This design was run with modified .lib files in place of the original ASAP7 PDK's. Gate delays, capacitances and power were changed (see the excerpt below), so these are not the results of the original ASAP7. The PDK's .lef, .gds and wire RC files are unchanged.

File: src/rtl/seq_det_ctrl.sv
// Programmable serial-pattern detector: loadable pattern/length/target, arm/disarm,
// overlapping or non-overlapping scan of a valid-qualified bit stream, sticky done.
module seq_det_ctrl #(
   parameter int MAXLEN = 8,
   parameter int CNTW   = 8,
   parameter int LW     = 4
) (
   input  logic              clk,
   input  logic              rst,
   input  logic              cfg_we,
   input  logic [MAXLEN-1:0] cfg_pattern,
   input  logic [LW-1:0]     cfg_len,
   input  logic              cfg_overlap,
   input  logic [CNTW-1:0]   cfg_target,
   input  logic              start,
   input  logic              stop,
   input  logic              ack,
   input  logic              in_valid,
   input  logic              inp,
   output logic              match,
   output logic [CNTW-1:0]   match_cnt,
   output logic              busy,
   output logic              done,
   output logic [1:0]        state
);

   localparam logic [1:0] S_IDLE  = 2'b00;
   localparam logic [1:0] S_ARMED = 2'b01;
   localparam logic [1:0] S_DONE  = 2'b10;

   logic [1:0]        state_reg, state_next;
   logic [MAXLEN-1:0] pat_reg;
   logic [LW-1:0]     len_reg;
   logic              ovl_reg;
   logic [CNTW-1:0]   tgt_reg;
   logic [MAXLEN-2:0] hist_reg;
   logic [LW-1:0]     fill_reg, fill_next;
   logic [CNTW-1:0]   cnt_reg;
   logic              match_reg;

   logic [MAXLEN-1:0] mask;
   logic [MAXLEN-1:0] window;
   logic [CNTW:0]     cnt_inc;
   logic              len_ok, fill_ok, accept, hit, hit_last, arm;

   // Only the low len bits of the window take part in the comparison.
   generate
      for (genvar gi = 0; gi < MAXLEN; gi++) begin : g_mask
         assign mask[gi] = ({1'b0, len_reg} > (LW+1)'(gi));
      end
   endgenerate

   assign window   = {hist_reg, inp};
   assign len_ok   = (len_reg != '0) && ({1'b0, len_reg} <= (LW+1)'(MAXLEN));
   assign fill_ok  = (({1'b0, fill_reg} + (LW+1)'(1)) >= {1'b0, len_reg});
   assign accept   = (state_reg == S_ARMED) && in_valid;
   assign hit      = accept && fill_ok && ((window & mask) == (pat_reg & mask));
   assign cnt_inc  = {1'b0, cnt_reg} + (CNTW+1)'(1);
   assign hit_last = hit && (tgt_reg != '0) && (cnt_inc == {1'b0, tgt_reg});
   assign arm      = (state_reg == S_IDLE) && start && !stop && len_ok;

   always_ff @(posedge clk) begin
      if (rst) begin
         state_reg <= S_IDLE;
      end else begin
         state_reg <= state_next;
      end
   end

   always_comb begin
      state_next = state_reg;
      case (state_reg)
         S_IDLE:  if (arm) state_next = S_ARMED;
         S_ARMED: begin
            // Reaching the target outranks a simultaneous stop.
            if (hit_last)  state_next = S_DONE;
            else if (stop) state_next = S_IDLE;
         end
         S_DONE:  if (ack) state_next = S_IDLE;
         default: state_next = S_IDLE;
      endcase
   end

   always_comb begin
      busy = (state_reg == S_ARMED);
      done = (state_reg == S_DONE);
   end

   always_comb begin
      fill_next = fill_reg;
      if (hit && !ovl_reg)       fill_next = '0;
      else if (fill_reg < len_reg) fill_next = fill_reg + LW'(1);
   end

   always_ff @(posedge clk) begin
      if (rst) begin
         pat_reg   <= MAXLEN'(5'b11010);
         len_reg   <= LW'(5);
         ovl_reg   <= 1'b1;
         tgt_reg   <= CNTW'(1);
         hist_reg  <= '0;
         fill_reg  <= '0;
         cnt_reg   <= '0;
         match_reg <= 1'b0;
      end else begin
         match_reg <= hit;
         if ((state_reg == S_IDLE) && cfg_we) begin
            pat_reg <= cfg_pattern;
            len_reg <= cfg_len;
            ovl_reg <= cfg_overlap;
            tgt_reg <= cfg_target;
         end
         if (arm) begin
            hist_reg <= '0;
            fill_reg <= '0;
            cnt_reg  <= '0;
         end else if (accept) begin
            hist_reg <= window[MAXLEN-2:0];
            fill_reg <= fill_next;
            if (hit && (cnt_reg != '1)) cnt_reg <= cnt_reg + CNTW'(1);
         end
      end
   end

   assign match     = match_reg;
   assign match_cnt = cnt_reg;
   assign state     = state_reg;

endmodule

File: config.mk
export PLATFORM = asap7
export DESIGN_NAME = seq_det_ctrl
export DESIGN_NICKNAME = d
export VERILOG_FILES = /design/src/rtl/seq_det_ctrl.sv
export SDC_FILE = /design/constraint.sdc
export NUM_CORES = 1
export LEC_CHECK = 0
export ABC_AREA = 1
export BC_NLDM_LIB_FILES = /design/modified/asap7sc7p5t_AO_RVT_FF_nldm_211120.lib /design/modified/asap7sc7p5t_INVBUF_RVT_FF_nldm_220122.lib /design/modified/asap7sc7p5t_OA_RVT_FF_nldm_211120.lib /design/modified/asap7sc7p5t_SIMPLE_RVT_FF_nldm_211120.lib /design/modified/asap7sc7p5t_SEQ_RVT_FF_nldm_220123.lib
export BUFFER_PORTS_ARGS = -buffer_cell BUFx2_ASAP7_75t_R
export CAP_MARGIN = 40
export CELL_PAD_IN_SITES_DETAIL_PLACEMENT = 0
export CELL_PAD_IN_SITES_GLOBAL_PLACEMENT = 1
export CORE_MARGIN = 1
export CORE_UTILIZATION = 30
export CORNER = BC
export DETAILED_ROUTE_END_ITERATION = 8
export GPL_ROUTABILITY_DRIVEN = 0
export PLACE_DENSITY_LB_ADDON = 0.12
export SYNTH_ARGS = -nofsm -noshare
export SYNTH_HDL_FRONTEND = slang
export SYNTH_SLANG_ARGS = --single-unit
File: constraint.sdc
# times in ps, capacitances in fF
create_clock -name clk -period 380 [get_ports clk]
set_input_delay 57 -clock clk [delete_from_list [all_inputs] [get_ports clk]]
set_output_delay 57 -clock clk [all_outputs]
set_load 0.5 [all_outputs]
File: asap7_excerpts/config.mk
# Excerpt of asap7/config.mk
# A value set with ?= is a default, which the design's own settings replace.
export DONT_USE_CELLS          = *x1p*_ASAP7* *xp*_ASAP7*
export DONT_USE_CELLS          += SDF* ICG*
export IO_PLACER_H             ?= M4
export IO_PLACER_V             ?= M5
export PLACE_DENSITY ?= 0.60
export MIN_ROUTING_LAYER       ?= M2
export MIN_CLK_ROUTING_LAYER   ?= M4
export MAX_ROUTING_LAYER       ?= M7
File: asap7_excerpts/tech.lef
# Excerpt of asap7/lef/asap7_tech_1x_201209.lef
LAYER M1
  TYPE ROUTING ;
  DIRECTION VERTICAL ;
  PITCH 0.036 ;
  WIDTH 0.018 ;
END M1
LAYER M2
  TYPE ROUTING ;
  DIRECTION HORIZONTAL ;
  WIDTH 0.018 ;
  PITCH 0.045 0.036 ;
END M2
LAYER M3
  TYPE ROUTING ;
  DIRECTION VERTICAL ;
  PITCH 0.036 ;
  WIDTH 0.018 ;
END M3
LAYER M4
  TYPE ROUTING ;
  DIRECTION HORIZONTAL ;
  PITCH 0.048 ;
  WIDTH 0.024 ;
END M4
LAYER M5
  TYPE ROUTING ;
  DIRECTION VERTICAL ;
  PITCH 0.048 ;
  WIDTH 0.024 ;
END M5
LAYER M6
  TYPE ROUTING ;
  DIRECTION HORIZONTAL ;
  PITCH 0.064 ;
  WIDTH 0.032 ;
END M6
LAYER M7
  TYPE ROUTING ;
  DIRECTION VERTICAL ;
  PITCH 0.064 ;
  WIDTH 0.032 ;
  TYPE ROUTING ;
  DIRECTION VERTICAL ;
END M7
# Excerpt of asap7/lef/asap7sc7p5t_28_R_1x_220121a.lef
SITE asap7sc7p5t
  CLASS CORE ;
  SIZE 0.054 BY 0.270 ;
END asap7sc7p5t
File: asap7_excerpts/setRC.tcl
# Excerpt of asap7/setRC.tcl
# Resistance in kohm and capacitance in fF, per um of wire. Final timing uses extracted values instead.
set_layer_rc -layer M2 -resistance 4.62311E-02 -capacitance 1.84542E-01
set_layer_rc -layer M3 -resistance 3.63251E-02 -capacitance 1.53955E-01
set_layer_rc -layer M4 -resistance 2.03083E-02 -capacitance 1.89434E-01
set_layer_rc -layer M5 -resistance 1.93005E-02 -capacitance 1.71593E-01
set_layer_rc -layer M6 -resistance 1.18619E-02 -capacitance 1.76146E-01
set_layer_rc -layer M7 -resistance 1.25311E-02 -capacitance 1.47030E-01
set_wire_rc -signal -resistance 3.23151E-02 -capacitance 1.73323E-01
set_wire_rc -clock -resistance 5.13971E-02 -capacitance 1.44549E-01
File: asap7_excerpts/modified/cells.lib
/* modified .lib (not the original values) */
/* An excerpt, not the whole library; the values are the modified ones that the flow read. Cells:
   for some kinds of gate, the type with the most total area after synthesis. Some cells of the
   worst setup path after synthesis are included. Some of that path's arcs have their delay table,
   with only the index points near the path's slews and loads. Of an arc's conditions, only those
   that set its delay on the path are kept. The other tables are samples, cut to their first index
   points. Units and nominal conditions, the same in each file, are given once. Other cells,
   attributes and tables are omitted. */
/* /design/modified/asap7sc7p5t_AO_RVT_FF_nldm_211120.lib (modified) */
library (asap7sc7p5t_AO_RVT_FF_nldm_211120) {
  delay_model : table_lookup;
  capacitive_load_unit (1,ff);
  leakage_power_unit : "1pW";
  time_unit : "1ps";
  voltage_unit : "1V";
  input_threshold_pct_fall : 50;
  input_threshold_pct_rise : 50;
  nom_voltage : 0.77;
  output_threshold_pct_fall : 50;
  output_threshold_pct_rise : 50;
  slew_lower_threshold_pct_fall : 10;
  slew_lower_threshold_pct_rise : 10;
  slew_upper_threshold_pct_fall : 90;
  slew_upper_threshold_pct_rise : 90;
  lu_table_template (delay_template_7x7_x1) {
    variable_1 : input_net_transition;
    variable_2 : total_output_net_capacitance;
  }
  cell (AOI21x1_ASAP7_75t_R) {
    area : 0.11664;
    leakage_power () {
      value : 67.0579;
    }
    pin (Y) {
      direction : output;
      function : "(!A1 * !B) + (!A2 * !B)";
      timing () {
        related_pin : "B";
        timing_sense : negative_unate;
        timing_type : combinational;
        when : "(A1 * !A2)";
        cell_rise (delay_template_7x7_x1) {
          index_1 ("20, 40");
          index_2 ("0.72, 1.44, 2.88");
          values ( \
            "15.5642, 18.8424, 24.3192", \
            "19.9275, 24.2364, 31.411" \
          );
        }
      }
    }
    pin (A1) {
      direction : input;
      capacitance : 1.42576;
    }
    pin (A2) {
      direction : input;
      capacitance : 1.25324;
    }
    pin (B) {
      direction : input;
      capacitance : 1.42786;
    }
  }
}
/* /design/modified/asap7sc7p5t_INVBUF_RVT_FF_nldm_220122.lib (modified) */
library (asap7sc7p5t_INVBUF_RVT_FF_nldm_211120) {
  lu_table_template (delay_template_7x7_x1) {
    variable_1 : input_net_transition;
    variable_2 : total_output_net_capacitance;
  }
  cell (BUFx2_ASAP7_75t_R) {
    area : 0.0729;
    leakage_power () {
      value : 45.2289;
    }
    pin (Y) {
      direction : output;
      function : "A";
      timing () {
        related_pin : "A";
        timing_sense : positive_unate;
        timing_type : combinational;
        cell_rise (delay_template_7x7_x1) {
          index_1 ("5, 10, 20");
          index_2 ("1.44, 2.88, 5.76");
          values ( \
            "15.7846, 18.6293, 23.6737", \
            "17.6812, 20.5187, 25.5662", \
            "21.0425, 23.8622, 28.8969" \
          );
        }
      }
    }
    pin (A) {
      direction : input;
      capacitance : 0.652057;
    }
  }
  cell (INVx1_ASAP7_75t_R) {
    area : 0.04374;
    leakage_power () {
      value : 19.2436;
    }
    pin (Y) {
      direction : output;
      function : "!A";
    }
    pin (A) {
      direction : input;
      capacitance : 0.765762;
    }
  }
  cell (INVx5_ASAP7_75t_R) {
    area : 0.10206;
    pin (Y) {
      direction : output;
      function : "!A";
      timing () {
        related_pin : "A";
        timing_sense : negative_unate;
        timing_type : combinational;
        cell_fall (delay_template_7x7_x1) {
          index_1 ("20, 40");
          index_2 ("5.76, 11.52");
          values ( \
            "8.20787, 11.5971", \
            "10.4161, 14.9385" \
          );
        }
      }
    }
    pin (A) {
      direction : input;
      capacitance : 3.61583;
    }
  }
}
/* /design/modified/asap7sc7p5t_OA_RVT_FF_nldm_211120.lib (modified) */
library (asap7sc7p5t_OA_RVT_FF_nldm_211120) {
  lu_table_template (delay_template_7x7_x1) {
    variable_1 : input_net_transition;
    variable_2 : total_output_net_capacitance;
  }
  power_lut_template (power_template_7x7_x1) {
    variable_1 : input_transition_time;
    variable_2 : total_output_net_capacitance;
  }
  cell (OA21x2_ASAP7_75t_R) {
    area : 0.10206;
    leakage_power () {
      value : 61.5644;
    }
    pin (Y) {
      direction : output;
      function : "(A1 * B) + (A2 * B)";
      internal_power () {
        related_pin : "B";
        when : "(!A1 * A2)";
        rise_power (power_template_7x7_x1) {
          index_1 ("5, 10, 20");
          index_2 ("1.44, 2.88");
          values ( \
            "0.364815, 0.381698", \
            "0.354902, 0.370664", \
            "0.346911, 0.35819" \
          );
        }
      }
    }
    pin (A1) {
      direction : input;
      capacitance : 0.575072;
    }
    pin (A2) {
      direction : input;
      capacitance : 0.603096;
    }
    pin (B) {
      direction : input;
      capacitance : 0.591779;
    }
  }
  cell (OAI21x1_ASAP7_75t_R) {
    area : 0.11664;
    pin (Y) {
      direction : output;
      function : "(!A1 * !A2) + (!B)";
      timing () {
        related_pin : "B";
        timing_sense : negative_unate;
        timing_type : combinational;
        when : "(!A1 * A2)";
        cell_fall (delay_template_7x7_x1) {
          index_1 ("20, 40, 80");
          index_2 ("1.44, 2.88, 5.76");
          values ( \
            "14.6736, 19.0418, 26.484", \
            "18.5079, 24.1964, 33.524", \
            "23.2129, 30.7629, 42.8159" \
          );
        }
      }
    }
    pin (A1) {
      direction : input;
      capacitance : 1.15247;
    }
    pin (A2) {
      direction : input;
      capacitance : 1.0034;
    }
    pin (B) {
      direction : input;
      capacitance : 1.28237;
    }
  }
}
/* /design/modified/asap7sc7p5t_SIMPLE_RVT_FF_nldm_211120.lib (modified) */
library (asap7sc7p5t_SIMPLE_RVT_FF_nldm_250407) {
  lu_table_template (delay_template_7x7) {
    variable_1 : input_net_transition;
    variable_2 : total_output_net_capacitance;
  }
  power_lut_template (power_template_7x7) {
    variable_1 : input_transition_time;
    variable_2 : total_output_net_capacitance;
  }
  cell (AND2x2_ASAP7_75t_R) {
    area : 0.08748;
    pin (Y) {
      direction : output;
      function : "(A * B)";
      timing () {
        related_pin : "A";
        timing_sense : positive_unate;
        timing_type : combinational;
        cell_fall (delay_template_7x7) {
          index_1 ("40, 80");
          index_2 ("1.44, 2.88");
          values ( \
            "28.3422, 31.0056", \
            "36.7702, 39.6559" \
          );
        }
      }
    }
    pin (A) {
      direction : input;
      capacitance : 0.571182;
    }
    pin (B) {
      direction : input;
      capacitance : 0.582781;
    }
  }
  cell (AND3x1_ASAP7_75t_R) {
    area : 0.08748;
    cell_leakage_power : 41.9135;
    leakage_power () {
      value : 41.9135;
    }
    pin (Y) {
      direction : output;
      function : "(A * B * C)";
    }
    pin (A) {
      direction : input;
      capacitance : 0.659855;
    }
    pin (B) {
      direction : input;
      capacitance : 0.618571;
    }
    pin (C) {
      direction : input;
      capacitance : 0.651871;
    }
  }
  cell (FAx1_ASAP7_75t_R) {
    area : 0.20412;
    cell_leakage_power : 63.9892;
    leakage_power () {
      value : 63.9892;
    }
    pin (CON) {
      direction : output;
      function : "(!A * !B) + (!A * !CI) + (!B * !CI)";
    }
    pin (SN) {
      direction : output;
      function : "(A * B * !CI) + (A * !B * CI) + (!A * B * CI) + (!A * !B * !CI)";
      timing () {
        related_pin : "CI";
        timing_sense : positive_unate;
        timing_type : combinational;
        when : "(!A * B)";
        cell_fall (delay_template_7x7) {
          index_1 ("40, 80");
          index_2 ("0.72, 1.44");
          values ( \
            "32.5303, 41.5003", \
            "39.5014, 49.9374" \
          );
        }
      }
    }
    pin (A) {
      direction : input;
      capacitance : 2.10458;
    }
    pin (B) {
      direction : input;
      capacitance : 2.30924;
    }
    pin (CI) {
      direction : input;
      capacitance : 1.70083;
    }
  }
  cell (NAND2x1_ASAP7_75t_R) {
    area : 0.08748;
    cell_leakage_power : 31.3998;
    leakage_power () {
      value : 31.3998;
    }
    pin (Y) {
      direction : output;
      function : "(!A) + (!B)";
      timing () {
        related_pin : "A";
        timing_sense : negative_unate;
        timing_type : combinational;
        cell_rise (delay_template_7x7) {
          index_1 ("5, 10");
          index_2 ("0.72, 1.44");
          values ( \
            "9.92632, 12.4892", \
            "12.0243, 14.6025" \
          );
        }
      }
    }
    pin (A) {
      direction : input;
      capacitance : 1.42425;
    }
    pin (B) {
      direction : input;
      capacitance : 1.42633;
    }
  }
  cell (NOR2x1_ASAP7_75t_R) {
    area : 0.08748;
    cell_leakage_power : 20.1841;
    leakage_power () {
      value : 20.1841;
    }
    pin (Y) {
      direction : output;
      function : "(!A * !B)";
      internal_power () {
        related_pin : "B";
        rise_power (power_template_7x7) {
          index_1 ("5, 10, 20");
          index_2 ("0.72, 1.44, 2.88");
          values ( \
            "0.553638, 0.566433, 0.576723", \
            "0.539413, 0.550023, 0.564006", \
            "0.536899, 0.542283, 0.5512" \
          );
        }
      }
    }
    pin (A) {
      direction : input;
      capacitance : 1.18749;
    }
    pin (B) {
      direction : input;
      capacitance : 1.20357;
    }
  }
  cell (NOR2x2_ASAP7_75t_R) {
    area : 0.1458;
    pin (Y) {
      direction : output;
      function : "(!A * !B)";
      timing () {
        related_pin : "A";
        timing_sense : negative_unate;
        timing_type : combinational;
        cell_fall (delay_template_7x7) {
          index_1 ("5, 10, 20");
          index_2 ("1.44, 2.88, 5.76, 11.52");
          values ( \
            "7.14062, 8.99407, 12.5604, 19.5505", \
            "8.70006, 10.5724, 14.1595, 21.1707", \
            "11.0371, 13.4106, 17.3945, 24.4579" \
          );
        }
      }
    }
    pin (A) {
      direction : input;
      capacitance : 2.29806;
    }
    pin (B) {
      direction : input;
      capacitance : 2.42697;
    }
  }
  cell (XOR2x2_ASAP7_75t_R) {
    area : 0.16038;
    cell_leakage_power : 86.746;
    leakage_power () {
      value : 86.746;
    }
    pin (Y) {
      direction : output;
      function : "(A * !B) + (!A * B)";
      timing () {
        related_pin : "A";
        timing_sense : non_unate;
        timing_type : combinational;
        cell_rise (delay_template_7x7) {
          index_1 ("5, 10, 20");
          index_2 ("1.44, 2.88, 5.76");
          values ( \
            "29.1039, 32.3611, 37.9059", \
            "30.9526, 34.2151, 39.7587", \
            "34.1678, 37.433, 42.9801" \
          );
        }
      }
    }
    pin (A) {
      direction : input;
      capacitance : 1.31449;
    }
    pin (B) {
      direction : input;
      capacitance : 1.4279;
    }
  }
}
/* /design/modified/asap7sc7p5t_SEQ_RVT_FF_nldm_220123.lib (modified) */
library (asap7sc7p5t_SEQ_RVT_FF_nldm_220123) {
  lu_table_template (delay_template_7x7) {
    variable_1 : input_net_transition;
    variable_2 : total_output_net_capacitance;
  }
  power_lut_template (passive_power_template_7x1) {
    variable_1 : input_transition_time;
  }
  cell (DFFHQNx1_ASAP7_75t_R) {
    area : 0.2916;
    leakage_power () {
      value : 87.4048;
    }
    pin (QN) {
      direction : output;
      function : "IQN";
      timing () {
        related_pin : "CLK";
        timing_sense : non_unate;
        timing_type : rising_edge;
        cell_rise (delay_template_7x7) {
          index_1 ("5, 10");
          index_2 ("5.76, 11.52, 23.04");
          values ( \
            "75.4083, 98.7074, 143.101", \
            "77.6856, 101.004, 145.38" \
          );
        }
      }
    }
    pin (CLK) {
      direction : input;
      capacitance : 0.558551;
      internal_power () {
        when : "(!D * !QN)";
        fall_power (passive_power_template_7x1) {
          index_1 ("5, 10");
          values ( \
            "0.905123, 0.897817" \
          );
        }
      }
    }
    pin (D) {
      direction : input;
      capacitance : 0.664844;
    }
    ff (IQN,IQNN) {
      clocked_on : "CLK";
      next_state : "!D";
    }
  }
}
# results with the modified .lib
Yosys cells after proc, flatten, opt, wreduce, memory -nomap -nowiden
Cells that the tools add are included.
{"block": "op_classes", "n_addsub": 4, "magnitude_cmp": 11, "n_eq_ne": 8, "mux": 7, "n_bitwise": 2, "n_reduce_logical": 22}
{"cell": "AND 8 bit", "count": 2}
{"cell": "greater-than comparator 4 x 3 -> 1 bit, second input constant", "count": 4}
{"cell": "logical AND 1 bit", "count": 12}
{"cell": "adder 8 x 1 -> 9 bit, second input constant", "count": 1}
{"cell": "== test 9 x 8 -> 1 bit", "count": 1}
{"cell": "adder 8 x 1 -> 8 bit, second input constant", "count": 1}
{"cell": "== test 8 bit", "count": 1}
{"cell": "greater-than comparator 4 x 1 -> 1 bit, second input constant", "count": 2}
{"cell": "greater-than comparator 4 x 2 -> 1 bit, second input constant", "count": 2}
{"cell": "2-to-1 mux 2 bit", "count": 4}
{"cell": "2-to-1 mux 4 bit", "count": 2}
{"cell": "!= test 8 bit, second input constant", "count": 1}
{"cell": "nonzero test 8 bit", "count": 1}
{"cell": "case mux 2 bit (3 select lines)", "count": 1}
{"cell": "adder 4 x 1 -> 5 bit, second input constant", "count": 1}
{"cell": "greater-or-equal comparator 5 x 4 -> 1 bit", "count": 1}
{"cell": "adder 4 x 1 -> 4 bit, second input constant", "count": 1}
{"cell": "less-or-equal comparator 4 bit, second input constant", "count": 1}
{"cell": "< comparator 4 bit", "count": 1}
{"cell": "!= test 2 bit, second input constant", "count": 2}
{"cell": "AND reduction 2 bit", "count": 2}
{"cell": "nonzero test 4 bit", "count": 1}
{"cell": "!= test 3 x 2 -> 1 bit, second input constant", "count": 1}
{"cell": "AND reduction 3 bit", "count": 1}
{"cell": "6 further kinds", "count": 7}
{"block": "totals", "reg_bits": 43, "out_inout_bits": 13}

Logic depth before layout (Yosys ltp)
{"block": "logic_depth", "depth_word": 8, "ltp_mapped": 15, "ltp_nobuf": 14}

Worst setup path after synthesis
No wires, ideal clock.
{"block": "synth_path", "path_kind": "register to register", "from": "register fill_reg[1]", "to": "register fill_reg[1]", "setup_ps": 21.9, "arrival_time_ps": 353.5, "required_ps": 358.1, "setup_slack_ps": 4.6, "stages_incl_launch_ff": 13, "path_buffers": 0, "period_less_slack_ps": 375.4, "cell_sequence": "DFFHQNx1 NOR3x2 FAx1 AOI21x1 OAI21x1 NOR2x2 NOR2x2 NOR3x2 INVx5 NOR2x2 OAI21x1 AND2x2 NOR2x2"}
{"block": "synth_via", "elab_chain_len": 7, "elab_cells_between_ends": 11, "classes_between": "2 x add/sub; 2 x order compare; 2 x mux; 5 x reduce/logical"}
{"element": "from (decl)", "line": "37", "text": "logic [LW-1:0] fill_reg, fill_next;"}
{"element": "from (signal assigned)", "line": "119", "text": "fill_reg <= fill_next;"}
{"element": "adder 4 x 1 -> 5 bit", "line": "55", "text": "assign fill_ok = (({1'b0, fill_reg} + (LW+1)'(1)) >= {1'b0, len_reg});"}
{"element": "greater-or-equal comparator 5 x 4 -> 1 bit", "line": "55"}
{"element": "logical AND 1 bit (2 in series)", "line": "57", "text": "assign hit = accept && fill_ok && ((window & mask) == (pat_reg & mask));"}
{"element": "logical AND 1 bit", "line": "91", "text": "if (hit && !ovl_reg) fill_next = '0;"}
{"element": "nonzero test 2 bit (no line)"}
{"element": "AND reduction 2 bit (no line)"}
Several ways; a longest one is shown, not always the timed one. The select of a mux whose other input is x is not followed.
A chain may end at the register's enable or synchronous reset.

Worst setup path in the final report
{"block": "layout_path", "from": "register fill_reg[2]", "to": "register fill_reg[1]"}
Same word-level chain as after synthesis.

The excerpt's cells in the synthesized netlist
{"cell": "DFFHQNx1", "count": 43, "area_um2": 12.539}
{"cell": "NOR2x1", "count": 55, "area_um2": 4.811}
{"cell": "OA21x2", "count": 33, "area_um2": 3.368}
{"cell": "INVx1", "count": 45, "area_um2": 1.968}
{"cell": "XOR2x2", "count": 12, "area_um2": 1.925}
{"cell": "OAI21x1", "count": 15, "area_um2": 1.750}
{"cell": "AOI21x1", "count": 13, "area_um2": 1.516}
{"cell": "NOR2x2", "count": 8, "area_um2": 1.166}
{"cell": "NAND2x1", "count": 10, "area_um2": 0.875}
{"cell": "AND3x1", "count": 9, "area_um2": 0.787}
{"cell": "BUFx2", "count": 9, "area_um2": 0.656}
{"cell": "AND2x2", "count": 5, "area_um2": 0.437}
{"cell": "FAx1", "count": 1, "area_um2": 0.204}
{"cell": "INVx5", "count": 1, "area_um2": 0.102}
{"cell": "other types (13)", "count": 45, "area_um2": 5.963}
{"cell": "total", "count": 304, "area_um2": 38.068}

Worst setup path after synthesis, arc by arc
No wires, ideal clock.
{"block": "synth_launch", "path_kind": "register to register", "launch_clk_at_ps": 0.0}
{"cell": "DFFHQNx1", "pins": "CLK to QN", "edge_in_out": "rise to rise", "input_slew_ps": 0.0, "output_load_fF": 8.00, "arc_delay_ps": 82.2}
{"cell": "NOR3x2", "pins": "B to Y", "edge_in_out": "rise to fall", "input_slew_ps": 79.7, "output_load_fF": 11.64, "arc_delay_ps": 42.6}
{"cell": "FAx1", "pins": "CI to SN", "edge_in_out": "fall to fall", "input_slew_ps": 51.1, "output_load_fF": 1.42, "arc_delay_ps": 43.6}
{"cell": "AOI21x1", "pins": "B to Y", "edge_in_out": "fall to rise", "input_slew_ps": 33.4, "output_load_fF": 2.71, "arc_delay_ps": 28.3}
{"cell": "OAI21x1", "pins": "B to Y", "edge_in_out": "rise to fall", "input_slew_ps": 37.5, "output_load_fF": 2.30, "arc_delay_ps": 21.3}
{"cell": "NOR2x2", "pins": "A to Y", "edge_in_out": "fall to rise", "input_slew_ps": 26.7, "output_load_fF": 2.94, "arc_delay_ps": 13.3}
{"cell": "NOR2x2", "pins": "A to Y", "edge_in_out": "rise to fall", "input_slew_ps": 16.1, "output_load_fF": 3.88, "arc_delay_ps": 13.6}
{"cell": "NOR3x2", "pins": "A to Y", "edge_in_out": "fall to rise", "input_slew_ps": 16.7, "output_load_fF": 9.69, "arc_delay_ps": 21.9}
{"cell": "INVx5", "pins": "A to Y", "edge_in_out": "rise to fall", "input_slew_ps": 38.2, "output_load_fF": 5.98, "arc_delay_ps": 10.4}
{"cell": "NOR2x2", "pins": "B to Y", "edge_in_out": "fall to rise", "input_slew_ps": 12.9, "output_load_fF": 2.15, "arc_delay_ps": 9.4}
{"cell": "OAI21x1", "pins": "A2 to Y", "edge_in_out": "rise to fall", "input_slew_ps": 13.4, "output_load_fF": 7.54, "arc_delay_ps": 26.9}
{"cell": "AND2x2", "pins": "A to Y", "edge_in_out": "fall to fall", "input_slew_ps": 51.2, "output_load_fF": 2.30, "arc_delay_ps": 32.3}
{"cell": "NOR2x2", "pins": "A to Y", "edge_in_out": "fall to rise", "input_slew_ps": 12.9, "output_load_fF": 0.66, "arc_delay_ps": 7.6}
{"block": "synth_capture", "arrival_time_ps": 353.5, "required_ps": 358.1, "setup_slack_ps": 4.6}

# results with the modified .lib
==> run summary <==
The first routing iteration left 60 violations. For the worst setup path, the data required time is 426 ps. TritonCTS built the clock tree.

The post-route cell area is 44.3 sq um. For the hold violation total from the final report, the log shows 0. Setup repair after global routing left no endpoint under its margin. Number of nets produced by synthesis: 334. The largest individual stage delay along the critical path comes from the cell DFFHQNx1. The tools report the M2 routed wirelength after detailed routing as 362 um. The number of global-route vias before repair was 2,368.

After synthesis, the netlist uses 27 different library cells. The worst slew margin relative to its limit is 0.662, and the worst setup margin is 35.4 ps. Timing analysis after detailed placement gives a worst setup slack of 30.4 ps. For the number of nets with antenna violations after detailed routing, the log shows 0. The analysis attributes to net switching a power of 0.114 mW.

The average vias per placed instance is 5.67. The worst setup path is launched from a register. The number of sinks handled by clock tree synthesis is 43, and the wire length per cell is 1.71 um. Fraction of layout cells with a size suffix above 1: 0.385. The portion of total power attributed to sequential cells was 0.479; the tightest hold margin was 14.1 ps.

After routing, the total negative slack on setup checks comes to 0 ps. The area growth from synthesis to layout is 16.5%. The dominant cell type by count on the critical path is NOR2x2. The tools report the cell-internal power as 0.365 mW. The die covers 176 sq um. The net count of the finished layout is 380. The aggregate global-route resource usage was 0.0557. The post-CTS clock slew at the launch and capture registers of the worst setup and hold paths was 25 ps; the power density normalized to cell area was 10,800 nW/um^2.

Worst-margin pin slew: 108 ps. The first TritonRoute pass finished after 3 iterations. The x dimension of the die was 13.3 um; the count of max-cap constraint violations was 0. The top-level port count was 42. The async set or reset register ratio after synthesis works out to 0. In the post-synthesis netlist, the biggest area contributors are DFFHQNx1 33%, NOR2x1 13%, OA21x2 8.8%, INVx1 5.2%, XOR2x2 5.1%.

The number of pins exceeding their max-slew limit in the final report was 0; the delay of the slowest cell on the worst path was 77 ps. After clock tree synthesis, the flow added hold-fix buffers numbering 0. The run gives 0.329 as the sequential share of the synthesized area. Counting the buffers created by CTS gives 5. Each instance of the synthesized netlist takes up on average 0.125 sq um.

After global routing the overflow that remains totals 0. In the synthesized netlist, the cells that appear most often are 55 x NOR2x1, 45 x INVx1, 43 x DFFHQNx1. The path class of the tightest hold or removal check is input pin to register.

The kind of cell with the highest combined delay along the critical path is simple AND/OR/NAND/NOR gates. The logs give 3.73 mV for the worst voltage drop across the vdd grid and 41 for the placement row count. The type of the worst setup path is register to register. The number of antenna diodes in the final layout is 0.

Predominant post-synthesis flop cell: DFFHQNx1. The run gives 305 um as the wire length on M3. The number of gates resized after CTS was 0.

The completed layout was analyzed and its total power is 0.480 mW. For the worst-skew pair, the clock arrives at the later sink with an insertion delay of 56 ps. The combined buffer and inverter count along the critical path is 1.

DFFHQNx1 takes more of the synthesized area than any other cell. The area of the mapped netlist came out at 38.1 sq um. The first-pass GRT wire length is 1.23 mm, and the via count is 2,456. Summed over all cells, the static leakage comes to 14.6 nW. For the count of endpoints failing setup in the final report, the log shows 0. The synthesized instance count is 304. The wire length reported by the detailed router is 740 um, and the largest net degree at the start of global routing is 20. In the routed design, unresolved DRC markers number 0. The sum of net half-perimeters after detailed placement came out at 584 um. The post-route clock period utilization was 0.907; the initial cell density of the core was 0.306.

The region available for standard cell placement spans 124 sq um. The number of warnings issued by yosys is 1. The part of the power in the clock network is 0.327, and the worst-case clock buffer depth is 2.

The critical path goes through NOR3x2, FAx1, AOI21x1, OAI21x1, NOR2x2, NOR2x2, NOR3x2, INVx5, NOR2x2, OAI21x1, AND2x2, NOR2x2. The switching power share of the total was 0.239. The share of total power in combinational logic came out at 0.194.

In this run the worst path has a maximum fanout of 8. The core utilization of the finished layout was 0.357. The tools report the routed length on M4 as 53 um.

The flow ran to the end, and the final reports show no timing, DRC or antenna violations. Once placement completed, the tool counted placed cells totaling 425. The share of Yosys cell area claimed by the top area cell type came out at 0.329. Synthesis inferred 43 register bits. Yosys instantiated no cell more often than NOR2x1.

The floorplan step set the die height to 13.3 um. Buffers placed on the I/O ports in this run total 41. The number of setup buffers added after CTS is 0.

The smallest clock period supported by the final layout is computed as 345 ps. The cell chosen for the clock root is BUFx4. The post-route clock skew was 4.14 ps; the cell area reported after detailed placement was 43.3 sq um.

The worst setup path is captured at a register. The run gives 391 ps as the arrival time at the worst endpoint. Derived from the worst setup path, the maximum achievable clock frequency is 2.90 GHz. The H-tree was split into 2 levels. The number of cells in the finished layout apart from fillers is 433.
## cell families (layout without fill, tap and decap cells)
| kind of cell | after synthesis | in the layout | share of synthesized area |
|---|---|---|---|
| adder cells (fa/ha/maj) | 1 | 1 | 0.00536 |
| flip-flops | 43 | 43 | 0.329 |
| buffers and inverters | 59 | 106 | 0.0808 |
| AO/OA/AOI/OAI | 81 | 81 | 0.231 |
| AND/OR/NAND/NOR | 102 | 102 | 0.278 |
| XOR/XNOR | 18 | 18 | 0.0758 |
## final cells by class
type,count,area [sq um]
inverter,48,2.19
multi-input combinational,202,22.5
fill,615,80.0
timing repair buffer,50,3.78
tap,82,2.39
clock inverter,1,0.0729
clock buffer,7,0.919
sequential,43,12.5
## power groups by stage
stage                     combinational [mW]  sequential, mW  clock [mW]
final                                 0.0930           0.230       0.157
after global routing                  0.0977           0.231       0.165
after CTS                             0.0938           0.230       0.161
after detailed placement              0.0936           0.238           0
after global placement                0.0938           0.239           0
after floorplan                       0.0781           0.237           0
## worst register-to-register path, delay by kind of cell (launching register included)
family / cells / stage delay [ps]
AOI/OAI and AO/OA: 3 / 80
adders and majority gates: 1 / 38
buffers and inverters: 1 / 13
DFF: 1 / 77
and+or+nand+nor: 7 / 128
## layer usage
layer | track usage | part of all wire
M7 | 0 | 0
M6 | 0 | 0
M5 | 0.0166 | 0.026
M4 | 0.0223 | 0.072
M3 | 0.0933 | 0.41
M2 | 0.143 | 0.49
## final timing paths
kind	start	endpoint	slack (ps)	cells after the start
worst max-delay path	fill_reg[2]	fill_reg[1]	35	12
worst min-delay path	cfg_target[4]	tgt_reg[4]	14	2
worst max register to register	fill_reg[2]	fill_reg[1]	35	12
worst min register to register	fill_reg[3]	fill_reg[3]	68	3
## cell usage in the layout (no fill, tap or decap)
master / netlist / layout
INVx3: 0 / 1
INVx1: 45 / 45
OAI21x1: 15 / 15
AND2x2: 5 / 5
NOR2x1: 55 / 55
BUFx12: 0 / 1
XOR2x2: 12 / 12
AO21x1: 10 / 10
BUFx3: 1 / 9
FAx1: 1 / 1
NOR3x2: 2 / 2
XNOR2x2: 6 / 6
AOI211x1: 1 / 1
AOI22x1: 2 / 2
OA211x2: 7 / 7
AND3x1: 9 / 9
INVx2: 2 / 2
DFFHQNx1: 43 / 43
BUFx8: 0 / 1
NAND2x2: 1 / 1
NAND2x1: 10 / 10
OA21x2: 33 / 33
BUFx2: 9 / 41
AOI21x1: 13 / 13
INVx5: 1 / 1
AND4x1: 2 / 2
NOR3x1: 9 / 9
AND5x1: 1 / 1
NOR2x2: 8 / 8
BUFx4: 0 / 5
Note: power is estimated with default switching activity, not from simulation.
